<file path="src/rtl/deck_pkg.sv">
// Shared types and constants for the deck shuffler: FSM states, LFSR width/taps, seed-zero substitute.
// Pure declarations; no latency or flow control of its own.
package deck_pkg;

  typedef enum logic [2:0] {
    IDLE,
    INIT,
    ADDR_I,
    ADDR_J,
    CAP_J,
    WR_I,
    WR_J,
    DONE
  } state_t;

  localparam int LFSR_W = 16;

  // Feedback taps l[15], l[13], l[12], l[10].
  localparam logic [LFSR_W-1:0] LFSR_TAPS = 16'hB400;

  // An all-zero LFSR would lock up, so a zero seed becomes this value.
  localparam logic [LFSR_W-1:0] SEED_ZERO_SUB = 16'h0001;

  function automatic logic [LFSR_W-1:0] lfsr_next(input logic [LFSR_W-1:0] v);
    return {v[LFSR_W-2:0], ^(v & LFSR_TAPS)};
  endfunction

endpackage

</file>
<file path="src/rtl/deck_lfsr.sv">
// 16-bit Fibonacci LFSR with run-time seed load; zero seeds map to a non-zero value.
// Load or advance take effect on the next clock edge; no backpressure, load wins over advance.
module deck_lfsr
  import deck_pkg::*;
#(
  parameter logic [LFSR_W-1:0] SEED = 16'hACE1
) (
  input  logic              clock,
  input  logic              reset_n,
  input  logic              load,
  input  logic [LFSR_W-1:0] seed,
  input  logic              advance,
  output logic [LFSR_W-1:0] value
);

  localparam logic [LFSR_W-1:0] RESET_VAL = (SEED == '0) ? SEED_ZERO_SUB : SEED;

  always_ff @(posedge clock or negedge reset_n) begin
    if (!reset_n) begin
      value <= RESET_VAL;
    end else if (load) begin
      value <= (seed == '0) ? SEED_ZERO_SUB : seed;
    end else if (advance) begin
      value <= lfsr_next(value);
    end
  end

endmodule

</file>
<file path="src/rtl/deck_shuffler.sv">
// In-place Fisher-Yates shuffle of a RAM-held deck; DECK_SHUFFLER_INIT_EN adds an identity fill first.
// 5 cycles per swap (+DECK_SIZE cycles of fill); start/seed_load ignored unless idle, no backpressure.
module deck_shuffler
  import deck_pkg::*;
#(
  parameter int                DECK_SIZE = 52,
  parameter int                ADDR_W    = 6,
  parameter int                DATA_W    = 6,
  parameter logic [LFSR_W-1:0] SEED      = 16'hACE1
) (
  input  logic              clock,
  input  logic              reset_n,
  input  logic              start,
  input  logic              seed_load,
  input  logic [LFSR_W-1:0] seed,
  input  logic [DATA_W-1:0] mem_rdata,
  output logic [ADDR_W-1:0] mem_addr,
  output logic [DATA_W-1:0] mem_wdata,
  output logic              mem_wren,
  output logic              busy,
  output logic              done
);

  localparam logic [ADDR_W-1:0] LAST_IDX = ADDR_W'(DECK_SIZE - 1);
  localparam bit                SINGLE   = (DECK_SIZE == 1);
  localparam int                PROD_W   = 2 * ADDR_W + 1;

  if (DECK_SIZE < 1 || DECK_SIZE > (1 << ADDR_W)) begin : g_bad_size
    $error("deck_shuffler: DECK_SIZE must be within 1..2**ADDR_W");
  end

`ifdef DECK_SHUFFLER_INIT_EN
  if ((1 << DATA_W) < DECK_SIZE) begin : g_bad_width
    $error("deck_shuffler: DATA_W too narrow to hold every card index");
  end
`endif

  state_t            state, state_nxt;
  logic [ADDR_W-1:0] idx_i, idx_j, j_calc, rnd;
  logic [DATA_W-1:0] val_i, val_j;
  logic [LFSR_W-1:0] lfsr_val;
  logic [PROD_W-1:0] prod;
  logic              lfsr_load, lfsr_adv;
`ifdef DECK_SHUFFLER_INIT_EN
  logic [ADDR_W-1:0] init_k;
`endif

  deck_lfsr #(
    .SEED(SEED)
  ) u_lfsr (
    .clock  (clock),
    .reset_n(reset_n),
    .load   (lfsr_load),
    .seed   (seed),
    .advance(lfsr_adv),
    .value  (lfsr_val)
  );

  assign lfsr_load = (state == IDLE) && seed_load;

  // Scaling r by (i+1) and keeping the top ADDR_W bits lands j in 0..i without a modulo.
  assign rnd    = ADDR_W'(lfsr_val);
  assign prod   = PROD_W'(rnd) * (PROD_W'(idx_i) + PROD_W'(1));
  assign j_calc = ADDR_W'(prod >> ADDR_W);

  always_ff @(posedge clock or negedge reset_n) begin
    if (!reset_n) begin
      state <= IDLE;
    end else begin
      state <= state_nxt;
    end
  end

  always_comb begin
    state_nxt = state;
    mem_addr  = '0;
    mem_wdata = '0;
    mem_wren  = 1'b0;
    busy      = 1'b1;
    done      = 1'b0;
    lfsr_adv  = 1'b0;
    unique case (state)
      IDLE: begin
        busy = 1'b0;
        if (start) begin
`ifdef DECK_SHUFFLER_INIT_EN
          state_nxt = INIT;
`else
          state_nxt = SINGLE ? DONE : ADDR_I;
`endif
        end
      end
`ifdef DECK_SHUFFLER_INIT_EN
      INIT: begin
        mem_addr  = init_k;
        mem_wdata = DATA_W'(init_k);
        mem_wren  = 1'b1;
        if (init_k == LAST_IDX) begin
          state_nxt = SINGLE ? DONE : ADDR_I;
        end
      end
`endif
      ADDR_I: begin
        mem_addr  = idx_i;
        state_nxt = ADDR_J;
      end
      ADDR_J: begin
        mem_addr  = idx_j;
        state_nxt = CAP_J;
      end
      CAP_J: begin
        state_nxt = WR_I;
      end
      WR_I: begin
        mem_addr  = idx_i;
        mem_wdata = val_j;
        mem_wren  = 1'b1;
        state_nxt = WR_J;
      end
      WR_J: begin
        mem_addr  = idx_j;
        mem_wdata = val_i;
        mem_wren  = 1'b1;
        lfsr_adv  = 1'b1;
        state_nxt = (idx_i == ADDR_W'(1)) ? DONE : ADDR_I;
      end
      DONE: begin
        busy      = 1'b0;
        done      = 1'b1;
        state_nxt = IDLE;
      end
      default: begin
        state_nxt = IDLE;
      end
    endcase
  end

  // Each capture state sees the RAM word addressed in the previous cycle.
  always_ff @(posedge clock or negedge reset_n) begin
    if (!reset_n) begin
      idx_i  <= '0;
      idx_j  <= '0;
      val_i  <= '0;
      val_j  <= '0;
`ifdef DECK_SHUFFLER_INIT_EN
      init_k <= '0;
`endif
    end else begin
      case (state)
        IDLE: begin
          if (start) begin
            idx_i  <= LAST_IDX;
`ifdef DECK_SHUFFLER_INIT_EN
            init_k <= '0;
`endif
          end
        end
`ifdef DECK_SHUFFLER_INIT_EN
        INIT:    init_k <= init_k + ADDR_W'(1);
`endif
        ADDR_I:  idx_j <= j_calc;
        ADDR_J:  val_i <= mem_rdata;
        CAP_J:   val_j <= mem_rdata;
        WR_J:    idx_i <= idx_i - ADDR_W'(1);
        default: ;
      endcase
    end
  end

endmodule
</file>
<file path="config.mk">
export PLATFORM = asap7
export DESIGN_NAME = deck_shuffler
export DESIGN_NICKNAME = d
export VERILOG_FILES = /design/src/rtl/deck_pkg.sv /design/src/rtl/deck_lfsr.sv /design/src/rtl/deck_shuffler.sv
export SDC_FILE = /design/constraint.sdc
export NUM_CORES = 1
export LEC_CHECK = 0
export BUFFER_PORTS_ARGS = -buffer_cell BUFx2_ASAP7_75t_R
export CAP_MARGIN = 10
export CORE_AREA = 2.5 2.5 13.9 14.1
export CORNER = TC
export DETAILED_ROUTE_END_ITERATION = 10
export DIE_AREA = 0 0 16.4 16.6
export SYNTH_ARGS = -nofsm -noshare
export SYNTH_HDL_FRONTEND = slang
export SYNTH_SLANG_ARGS = --single-unit
</file>
<file path="constraint.sdc">
# times in ps, capacitances in fF
create_clock -name clock -period 710 [get_ports clock]
set_input_delay 142 -clock clock [delete_from_list [all_inputs] [get_ports clock]]
set_output_delay 142 -clock clock [all_outputs]
set_load 3 [all_outputs]
</file>
# Word-level counts from Yosys, hierarchy flattened
# Cells that the tools add are included.
[op_classes]
addsub = 2
multipliers = 1
n_eq_ne = 8
n_mux = 14
reduce_logical = 11
[ops]
columns = ["cell", "n"]
rows = [
  ["$mux 16", 3],
  ["$pmux 6 s2", 3],
  ["$pmux 3 s6", 1],
  ["$logic_not 16->1", 1],
  ["$reduce_xor 16->1", 1],
  ["$eq 3x3->1 const B", 4],
  ["$mul 6x7->12", 1],
  ["$reduce_or 2->1", 4],
  ["$add 6x1->7 const B", 1],
  ["$eq 3x2->1 const B", 2],
  ["$eq 6x1->1 const B", 1],
  ["$mux 3", 2],
  ["$mux 6", 1],
  ["$sub 6x1->6 const B", 1],
  ["$mux 1", 4],
  ["$reduce_bool 2->1", 2],
  ["$logic_not 3->1", 1],
  ["$ne 2x2->1 const B", 1],
  ["$reduce_and 2->1", 1],
  ["$logic_and 1x1->1", 1],
]
[totals]
register_bits = 43
wordCells = 42

# Longest topological paths before layout
# Gate-level depths: netlist (run 1).
[logic_depth]
depth_word = 4
ltp_mapped = 19
ltp_nobuf = 18

# By module
# Synthesis (run 1) repeated with hierarchy kept, for this count alone.
[hier_totals]
cells_unflattened = 444
area_unflattened_um2 = 55.244
[by_module_without_submodules]
columns = ["mod", "instances", "cells_each", "area_each_um2", "seq_area_each_um2"]
rows = [
  ["deck_shuffler", 1, 347, 42.195, 10.235],
  ["deck_lfsr", 1, 97, 13.049, 6.065],
]

# Worst setup path before layout (run 1)
# OpenSTA, ideal clock, no wires.
[synth_timing]
path_type = "reg-to-reg"
start = "register idx_i[0]"
end = "register idx_j[4]"
setup_time_ps = 18.8
arrival_time_ps = 642.5
t_required_ps = 691.2
slack_ps = 48.7
path_stages_with_launch = 19
n_path_buf = 2
period_less_slack_ps = 661.3
path_cell_list = "DFFASRHQNx1 -> BUFx6f -> NOR2x1 -> NAND2x1 -> OR3x1 -> BUFx2 -> NAND2x1 -> OR2x2 -> FAx1 -> FAx1 -> INVx1 -> FAx1 -> INVx1 -> AO222x2 -> OA211x2 -> OAI22x1 -> MAJx2 -> XNOR2x1 -> AO21x2"
[synth_via]
elab_chain_len = 2
[synth_lines]
columns = ["item", "line_no", "text"]
rows = [
  ["start, declared", "deck_shuffler.sv:39", "logic [ADDR_W-1:0] idx_i, idx_j, j_calc, rnd;"],
  ["start signal, assigned", "deck_shuffler.sv:164", "WR_J: idx_i <= idx_i - ADDR_W'(1);"],
  ["$add 6x1->7", "deck_shuffler.sv:63", "assign prod = PROD_W'(rnd) * (PROD_W'(idx_i) + PROD_W'(1));"],
  ["$mul 6x7->12", "deck_shuffler.sv:63", ""],
  ["end signal, assigned", "deck_shuffler.sv:161", "ADDR_I: idx_j <= j_calc;"],
  ["end, declared", "deck_shuffler.sv:39", ""],
]
# Every way passes these cells.
# A chain may end at the register's enable or synchronous reset.

# Worst setup path after layout (run 1)
# Ends and elaborated chain as after synthesis.

==> flow_summary.toml, run 1 <==
[global_routing]
grt_usage_pct = 5.518
grt_pass1_vias = 3892
overflow = 0
grt_pass1_wl_mm = 1.973
grt_max_degree = 44

[worst_hold_path]
min-delay-start = "idx_j[5]"
min_path_type = "flip-flop to flip-flop"

[die]
die_w_um = 16.40
rows = 42
fp.coreArea_um2 = 128.6
die_area_um2 = 272.2
io_pins = 41
initial_core_util_pct = 44.06
die_h_um = 16.60

[sta]
whs_ps = 64.38
max_freq_mhz = 1486
hold_viol_final = 0
fin_skew_ps = 4.205
finalCritPeriodShare_pct = 94.80
maxSlewHeadroom_pct = 28.36
slew_violations = 0
rsz0062_at_grt = "no"
fin_crit_ps = 673.1
worst_pin_slew_ps = 229.3
setup_viol = 0
fin_tns_setup_ps = 0

[synth]
ys_seq_elements = 43
syn-mean-instance-area_um2 = 0.1276
synth_top_cell_by_area = "DFFASRHQNx1"
ys_top_cells_by_area = "DFFASRHQNx1 29%, AO21x1 7.6%, NOR2x1 5.9%"
synth_cell_types = 43
synthFlopType = "DFFASRHQNx1"
yosys.area.top_type_share_pct = 28.77
ys.warnings.count = 1
yosysSeqAreaShare_pct = 28.77
async_flop_share_pct = 100.0
syn-cell-area_um2 = 56.66
synth_cells = 444

[drt]
via_count = 4305
via_per_inst = 7.211
m3_length_um = 604
drtIter0Drc = 196
drc_errors = 0
firstDrtPassIters = 4
wire_per_inst_um = 2.069
ant_nets = 0
wl_m4_um = 137
routed_wl_mm = 1.235
wirelength_m2_um = 458

[power_and_ir_drop]
fin_total_pwr_uw = 808.3
pwr_density_cell_nw_per_um2 = 12790
seqPwrFrac_pct = 18.8
vdd_drop_max_mv = 3.186
comb_power_share_pct = 75.7
clkPwrFrac_pct = 5.5
p_switching_uw = 371.9
intPower_uw = 436.4
leakage_uw = 0.04484
swShare_pct = 46.01

[cts]
cts_htree_levels = 2
cts_resized = 0
cts_root_buf = "BUFx4"
clkSinkCount = 43
tritoncts = "done"
numCtsBuffers = 5
cts_setup_buffers = 0
clk_latency_ps = 60
cts_buffer_depth = 2
clk_pin_slew_ps = 30
cts_hold_buf = 0

[worst_setup_path]
arrival_ps = 718
cp_data_required_time_ps = 755
crit_start = "idx_i[0]"
r2r-start = "idx_i[0]"
path_class = "flip-flop to flip-flop"
cp-start-kind = "flip-flop"
cp_max_fo = 18
cp-end-kind = "flip-flop"

[final_layout]
drive_above_1_share_pct = 30.99
nNetsFinal = 549
final_common_cell = "INVx1"
mostFrequentLayoutCells = "52 x INVx1, 49 x AO21x1, 43 x DFFASRHQNx1, 43 x TIEHIx1, 40 x BUFx2"
stdcell_count = 597
antenna_cells = 0
areaGrowthSynthToFinish_pct = 11.58

[place]
dpl.cell_count = 589
place_hpwl_um = 952.4
place_congestion = 0.5721
numPortBuffers = 40

[outcome]
outcome = "finished clean"

[run]
drv_cap = 0
[Yosys cell counts, drive strengths merged, types with 7 or more instances]
library cell	number
OR3	19
OA21	19
OR2	10
OA211	8
NOR2	38
AND3	16
OAI22	9
MAJ	7
BUF	31
FA	11
AO21	50
NAND2	20
XNOR2	19
AND2	16
INV	53
OR4	10
DFFASRHQN	43
XOR2	9
AO32	16
[state kept, by name (all words and copies together), names as in the netlist]
register and flops:
idx_i 6, idx_j 6, val_j 6, val_i 6, u_lfsr.value 16, state 3
[worst paths after layout]
kind / endpoint / depth (start not counted) / slack [ps]
setup / recovery: idx_j[4] / 15 / 37
hold / removal: idx_j[5] / 1 / 64
setup reg to reg: idx_j[4] / 15 / 37
hold reg to reg: idx_j[5] / 1 / 64
max in group asynchronous: u_lfsr.value[15] / 1 / 491
min in group asynchronous: idx_j[4] / 1 / 107
[layout make-up]
| class | count | area (µm²) |
|---|---|---|
| clock buffer | 5 | 0.5103 |
| timing repair buffer | 50 | 3.791 |
| multi-input combinational | 316 | 35.41 |
| sequential | 43 | 16.30 |
| clock inverter | 3 | 0.5395 |
| tie | 43 | 1.881 |
| tap | 84 | 2.449 |
| inverter | 53 | 2.333 |
| fill | 693 | 65.38 |
[metal layers]
metal | global-route usage [%] | share of wire, %
M7 | 0 | 0
M5 | 1.464 | 2.8
M2 | 12.14 | 37
M6 | 0 | 0
M4 | 2.712 | 11
M3 | 10.58 | 49
[logic make-up (layout without fill, tap and decap cells)]
family / after synthesis / after routing / share of synthesized area, %
AO/OA/AOI/OAI: 130 / 130 / 26.58
AND/OR/NAND/NOR: 140 / 140 / 22.39
adder cells (fa/ha/maj): 18 / 18 / 5.584
XOR/XNOR: 28 / 28 / 7.952
buffers and inverters: 84 / 111 / 8.646
other: 1 / 43 / 0.07720
flip-flops: 43 / 43 / 28.77
[critical path, cell delays in order, from the launching register on]
cell and delay (ps):
DFFASRHQNx1 66, BUFx3 40, OA31x2 41, AO21x1 37, NOR2x1 24, FAx1 90, INVx1 36, AND2x2 28
FAx1 79, INVx1 28, AO222x2 49, OA211x2 38, OAI22x1 20, MAJx2 33, XNOR2x1 23, AO21x2 22
[through the flow]
| stage | setup WS (ps) | area (µm²) | utilization [%] |
|---|---|---|---|
| floorplan | 48.69 | 58.50 | - |
| global placement | 56.33 | 62.17 | 48.34 |
| detailed placement | 41.31 | 62.17 | 48.34 |
| CTS | 36.39 | 63.22 | 49.16 |
| global route | 2.554 | 63.22 | 49.16 |
| finish | 36.92 | 63.22 | 49.16 |
[power by group through the flow]
stage	Clock, µW	Sequential [µW]	Combinational [µW]
global placement	0	154	608
global route	48.2	155	640
floorplan	0	136	571
detailed placement	0	154	613
finish	44.2	152	612
CTS	45.3	152	615
No activity file was read; power rests on OpenSTA's default activity.
==> run 2, diff against run 1 <==
Settings changed: CELL_PAD_IN_SITES_DETAIL_PLACEMENT from default to 0, CELL_PAD_IN_SITES_GLOBAL_PLACEMENT from default to 1, PLACE_DENSITY_LB_ADDON from default to 0.1.
==> flow_summary.toml, run 2 (synthesis gave the netlist of run 1 again) <==
[place]
place_area_um2 = 62.08
place_congestion = 0.5465
place_hpwl_um = 974.4
numPortBuffers = 40

[final_layout]
areaGrowthSynthToFinish_pct = 10.99
top_register = "u_lfsr.value"
finalInstanceArea_um2 = 62.88
mostFrequentLayoutCells = "52 x INVx1, 49 x AO21x1, 43 x DFFASRHQNx1, 43 x TIEHIx1, 40 x BUFx2"
final_common_cell = "INVx1"
antenna_cells = 0
largest_reg_flops = 16
layout.filler_cells = 719
drive_above_1_share_pct = 30.86
nNetsFinal = 548

[sta]
slew_violations = 0
maxSlewHeadroom_pct = 29.23
rsz0062_at_grt = "no"
hold_viol_final = 0
fin_crit_ps = 657.4
max_freq_mhz = 1521
fin_tns_setup_ps = 0
whs_ps = 66.89
fin_skew_ps = 5.092
worst_pin_slew_ps = 226.5
setup_viol = 0
finalCritPeriodShare_pct = 92.59

[worst_setup_path]
crit_chain = "BUFx3, INVx1, XNOR2x2, NOR2x1, FAx1, INVx1, AND2x2, FAx1, NAND2x1, AOI221x1, AOI21x1, OA211x2, OAI22x1, MAJx2, MAJx2, AOI22x1"
critPathTopFamily = "adder cells"
path_class = "flip-flop to flip-flop"
cp_data_required_time_ps = 753
cp-end-kind = "flip-flop"
critPathBufInv = 3
cpPeakStageDelay_ps = 87
arrival_ps = 701
cpMaxStageDelayCell = "FAx1"
cp-start-kind = "flip-flop"
cp_max_fo = 11

[cts]
cts_resized = 0
clkSinkCount = 43
cts_setup_buffers = 0
cts_buffer_depth = 2
tritoncts = "done"
numCtsBuffers = 5
clk_pin_slew_ps = 27
cts_hold_buf = 0
cts_root_buf = "BUFx4"
clk_latency_ps = 61
cts_htree_levels = 2

[die]
die_h_um = 16.60
io_pins = 41
rows = 42
die_w_um = 16.40
fp.coreArea_um2 = 128.6
initial_core_util_pct = 44.06
die_area_um2 = 272.2

[worst_hold_path]
min_path_type = "flip-flop to flip-flop"

[drt]
via_count = 4278
wire_per_inst_um = 2.112
routed_wl_mm = 1.259
drc_errors = 0
drtIter0Drc = 125
via_per_inst = 7.178
ant_nets = 0
firstDrtPassIters = 4

[power_and_ir_drop]
pwr_density_cell_nw_per_um2 = 12810
vdd_drop_max_mv = 2.771
leakage_uw = 0.04457

[global_routing]
grt_pass1_wl_mm = 2.020
grt_pass1_vias = 3967
grt_max_degree = 44
overflow = 0
grt_usage_pct = 5.689

[outcome]
outcome = "finished clean"

[run]
drv_cap = 0
-- run 2: changes by cell type in the layout (fill, tap and decap cells not counted) --
cell,delta
CKINVDCx5p33,-1
INVx4,+2
INVx5,-1
BUFx3,-1
-- run 2: final timing paths --
path	startpoint	end	cells after the start	slack [ps]
max	idx_i[2]	idx_j[5]	16	53
min	idx_j[5]	idx_j[5]	1	67
max reg2reg	idx_i[2]	idx_j[5]	16	53
min reg2reg	idx_j[5]	idx_j[5]	1	67
max in group asynchronous	reset_n	u_lfsr.value[0]	1	492
min in group asynchronous	reset_n	idx_j[2]	1	107
-- run 2: where the power goes --
group | switching (µW) | total [µW] | leakage [µW] | internal (µW)
registers | 37.4 | 151 | 0.00738 | 114
clock network | 27.3 | 42.5 | 0.000955 | 15.2
logic | 305 | 612 | 0.0362 | 307
-- run 2: per-stage QoR --
stage	utilization, %	std cells	total power, µW	setup slack [ps]
after floorplan	-	486	706.6	48.69
after global placement	48.28	588	766.3	60.15
after detailed placement	48.28	588	769.4	47.49
after CTS	48.90	596	812.6	48.24
after global routing	48.90	596	846.4	17.72
final	48.90	596	805.8	52.63
-- run 2: metal layers --
layer / global-route usage [%] / wire length [µm]
M2: 12.56 / 478
M3: 10.84 / 612
M4: 2.974 / 135
M5: 1.376 / 31
M6: 0 / 0
M7: 0 / 0
-- run 2: layout make-up --
type | instances | area [µm²] | share of cell area (%)
Clock buffer | 5 | 0.5103 | 0.8115
Clock inverter | 3 | 0.2916 | 0.4637
Inverter | 53 | 2.333 | 3.710
Multi-Input combinational cell | 316 | 35.41 | 56.32
Sequential cell | 43 | 16.30 | 25.92
Tap cell | 84 | 2.449 | 3.895
Tie cell | 43 | 1.881 | 2.991
Timing Repair Buffer | 49 | 3.703 | 5.889
-- run 2: worst register-to-register path, stage by stage (launching register included) --
cell,delay (ps)
DFFASRHQNx1,67
BUFx3,35
INVx1,33
XNOR2x2,52
NOR2x1,18
FAx1,82
INVx1,30
AND2x2,32
FAx1,87
NAND2x1,33
AOI221x1,27
AOI21x1,22
OA211x2,32
OAI22x1,15
MAJx2,34
MAJx2,30
AOI22x1,14
==> run 3, diff against run 2 <==
Settings changed: CTS_CLUSTER_SIZE from default to 30.
Clock period 710 ps to 790 ps, I/O delays scaled along.
==> flow_summary.toml, run 3 (synthesis gave the netlist of run 1 again) <==
[cts]
cts_resized = 0
cts_root_buf = "BUFx4"
clk_latency_ps = 61
tritoncts = "done"
cts_buffer_depth = 2
clk_pin_slew_ps = 31
numCtsBuffers = 5
clkSinkCount = 43
cts_hold_buf = 0
cts_setup_buffers = 0
cts_htree_levels = 2

[worst_hold_path]
hold_depth = 1
min_path_type = "flip-flop to flip-flop"
min_to = "idx_j[5]"
min-delay-start = "idx_j[5]"

[worst_setup_path]
crit_start = "idx_i[3]"
r2r_end = "idx_j[4]"
ff2ff_path_depth = 16
r2r-start = "idx_i[3]"
cp_max_fo = 9
path_class = "flip-flop to flip-flop"
r2r_slack_ps = 71
arrival_ps = 764
cp-start-kind = "flip-flop"
cp_data_required_time_ps = 836
cp-end-kind = "flip-flop"

[global_routing]
grt_max_degree = 44
grt_usage_pct = 5.722
grt_pass1_vias = 4025
overflow = 0
grt_pass1_wl_mm = 2.044

[die]
die_h_um = 16.60
io_pins = 41
die_area_um2 = 272.2
initial_core_util_pct = 44.06
die_w_um = 16.40
fp.coreArea_um2 = 128.6
rows = 42

[sta]
fin_tns_setup_ps = 0
max_freq_mhz = 1392
fin_skew_ps = 5.441
fin_crit_ps = 718.5
hold_viol_final = 0
finalCritPeriodShare_pct = 90.95
worst_pin_slew_ps = 223.1
setup_viol = 0
rsz0062_at_grt = "no"
slew_violations = 0
maxSlewHeadroom_pct = 30.27

[place]
numPortBuffers = 40
place_congestion = 0.5412
place_hpwl_um = 957.2
dpl.cell_count = 584

[drt]
ant_nets = 0
routed_wl_mm = 1.268
drc_errors = 0
wire_per_inst_um = 2.142
firstDrtPassIters = 4
via_count = 4276
drtIter0Drc = 131
via_per_inst = 7.223

[run]
drv_cap = 0

[final_layout]
antenna_cells = 0
areaGrowthSynthToFinish_pct = 10.81
drive_above_1_share_pct = 30.31
nNetsFinal = 544
top_register = "u_lfsr.value"
stdcell_count = 592
final_common_cell = "INVx1"
largest_reg_flops = 16
mostFrequentLayoutCells = "52 x INVx1, 49 x AO21x1, 43 x DFFASRHQNx1, 43 x TIEHIx1, 40 x BUFx2"
utilization_pct = 48.82

[power_and_ir_drop]
pwr_density_cell_nw_per_um2 = 11530
leakage_uw = 0.04392
vdd_drop_max_mv = 2.467

[outcome]
outcome = "finished clean"
[run 3: critical path: stages (launching register included)]
cell and delay (ps):
DFFASRHQNx1 92, NOR2x1 31, NAND2x1 21, OR3x1 58, NAND2x1 42, OR2x2 31, FAx1 56, FAx1 50
INVx1 22, FAx1 87, INVx1 29, AO222x2 49, OA211x2 38, OAI22x1 19, MAJx2 32, XNOR2x1 23
AO21x2 22
[run 3: cell type report]
class	count	area [µm²]
repair buffers	45	3.353
flip-flops and latches	43	16.30
inverters	53	2.333
fillers	746	65.81
clock buffers	5	0.5103
clock inverters	3	0.5395
multi-input cells	316	35.41
tie cells	43	1.881
well taps	84	2.449
[run 3: stage by stage]
stage	worst slack [ps]	area, µm²	hold slack, ps	power (µW)
after floorplan	128.7	58.50	57.55	635.0
after global placement	89.15	61.73	65.01	685.6
after detailed placement	77.91	61.73	67.11	688.9
after CTS	73.17	62.78	65.84	729.5
after global routing	41.98	62.78	67.73	761.3
final	71.50	62.78	64.34	724.0
[run 3: worst max-delay path by stage]
stage / to / slack [ps] / depth (start not counted)
6_report: idx_j[4] / 71 / 16
2_1_floorplan: idx_j[4] / 129 / 18
5_1_grt: idx_j[5] / 42 / 17
3_3_place_gp: idx_j[5] / 89 / 17
4_1_cts: idx_j[4] / 73 / 16
3_5_place_dp: idx_j[5] / 78 / 17
[run 3: power breakdown]
part | switching [µW] | internal (µW)
clock network | 25.9 | 14.2
logic | 271 | 274
registers | 36.1 | 102
total | 333 | 391
[run 3: metal layers]
layer | wire length [µm] | vias to the layer above | GRT usage [%]
M4 | 133 | 29 | 2.785
M7 | 0 | - | 0
M1 | - | 1602 | -
M5 | 37 | 0 | 1.391
M3 | 602 | 195 | 10.86
M2 | 494 | 2450 | 12.86
M6 | 0 | 0 | 0
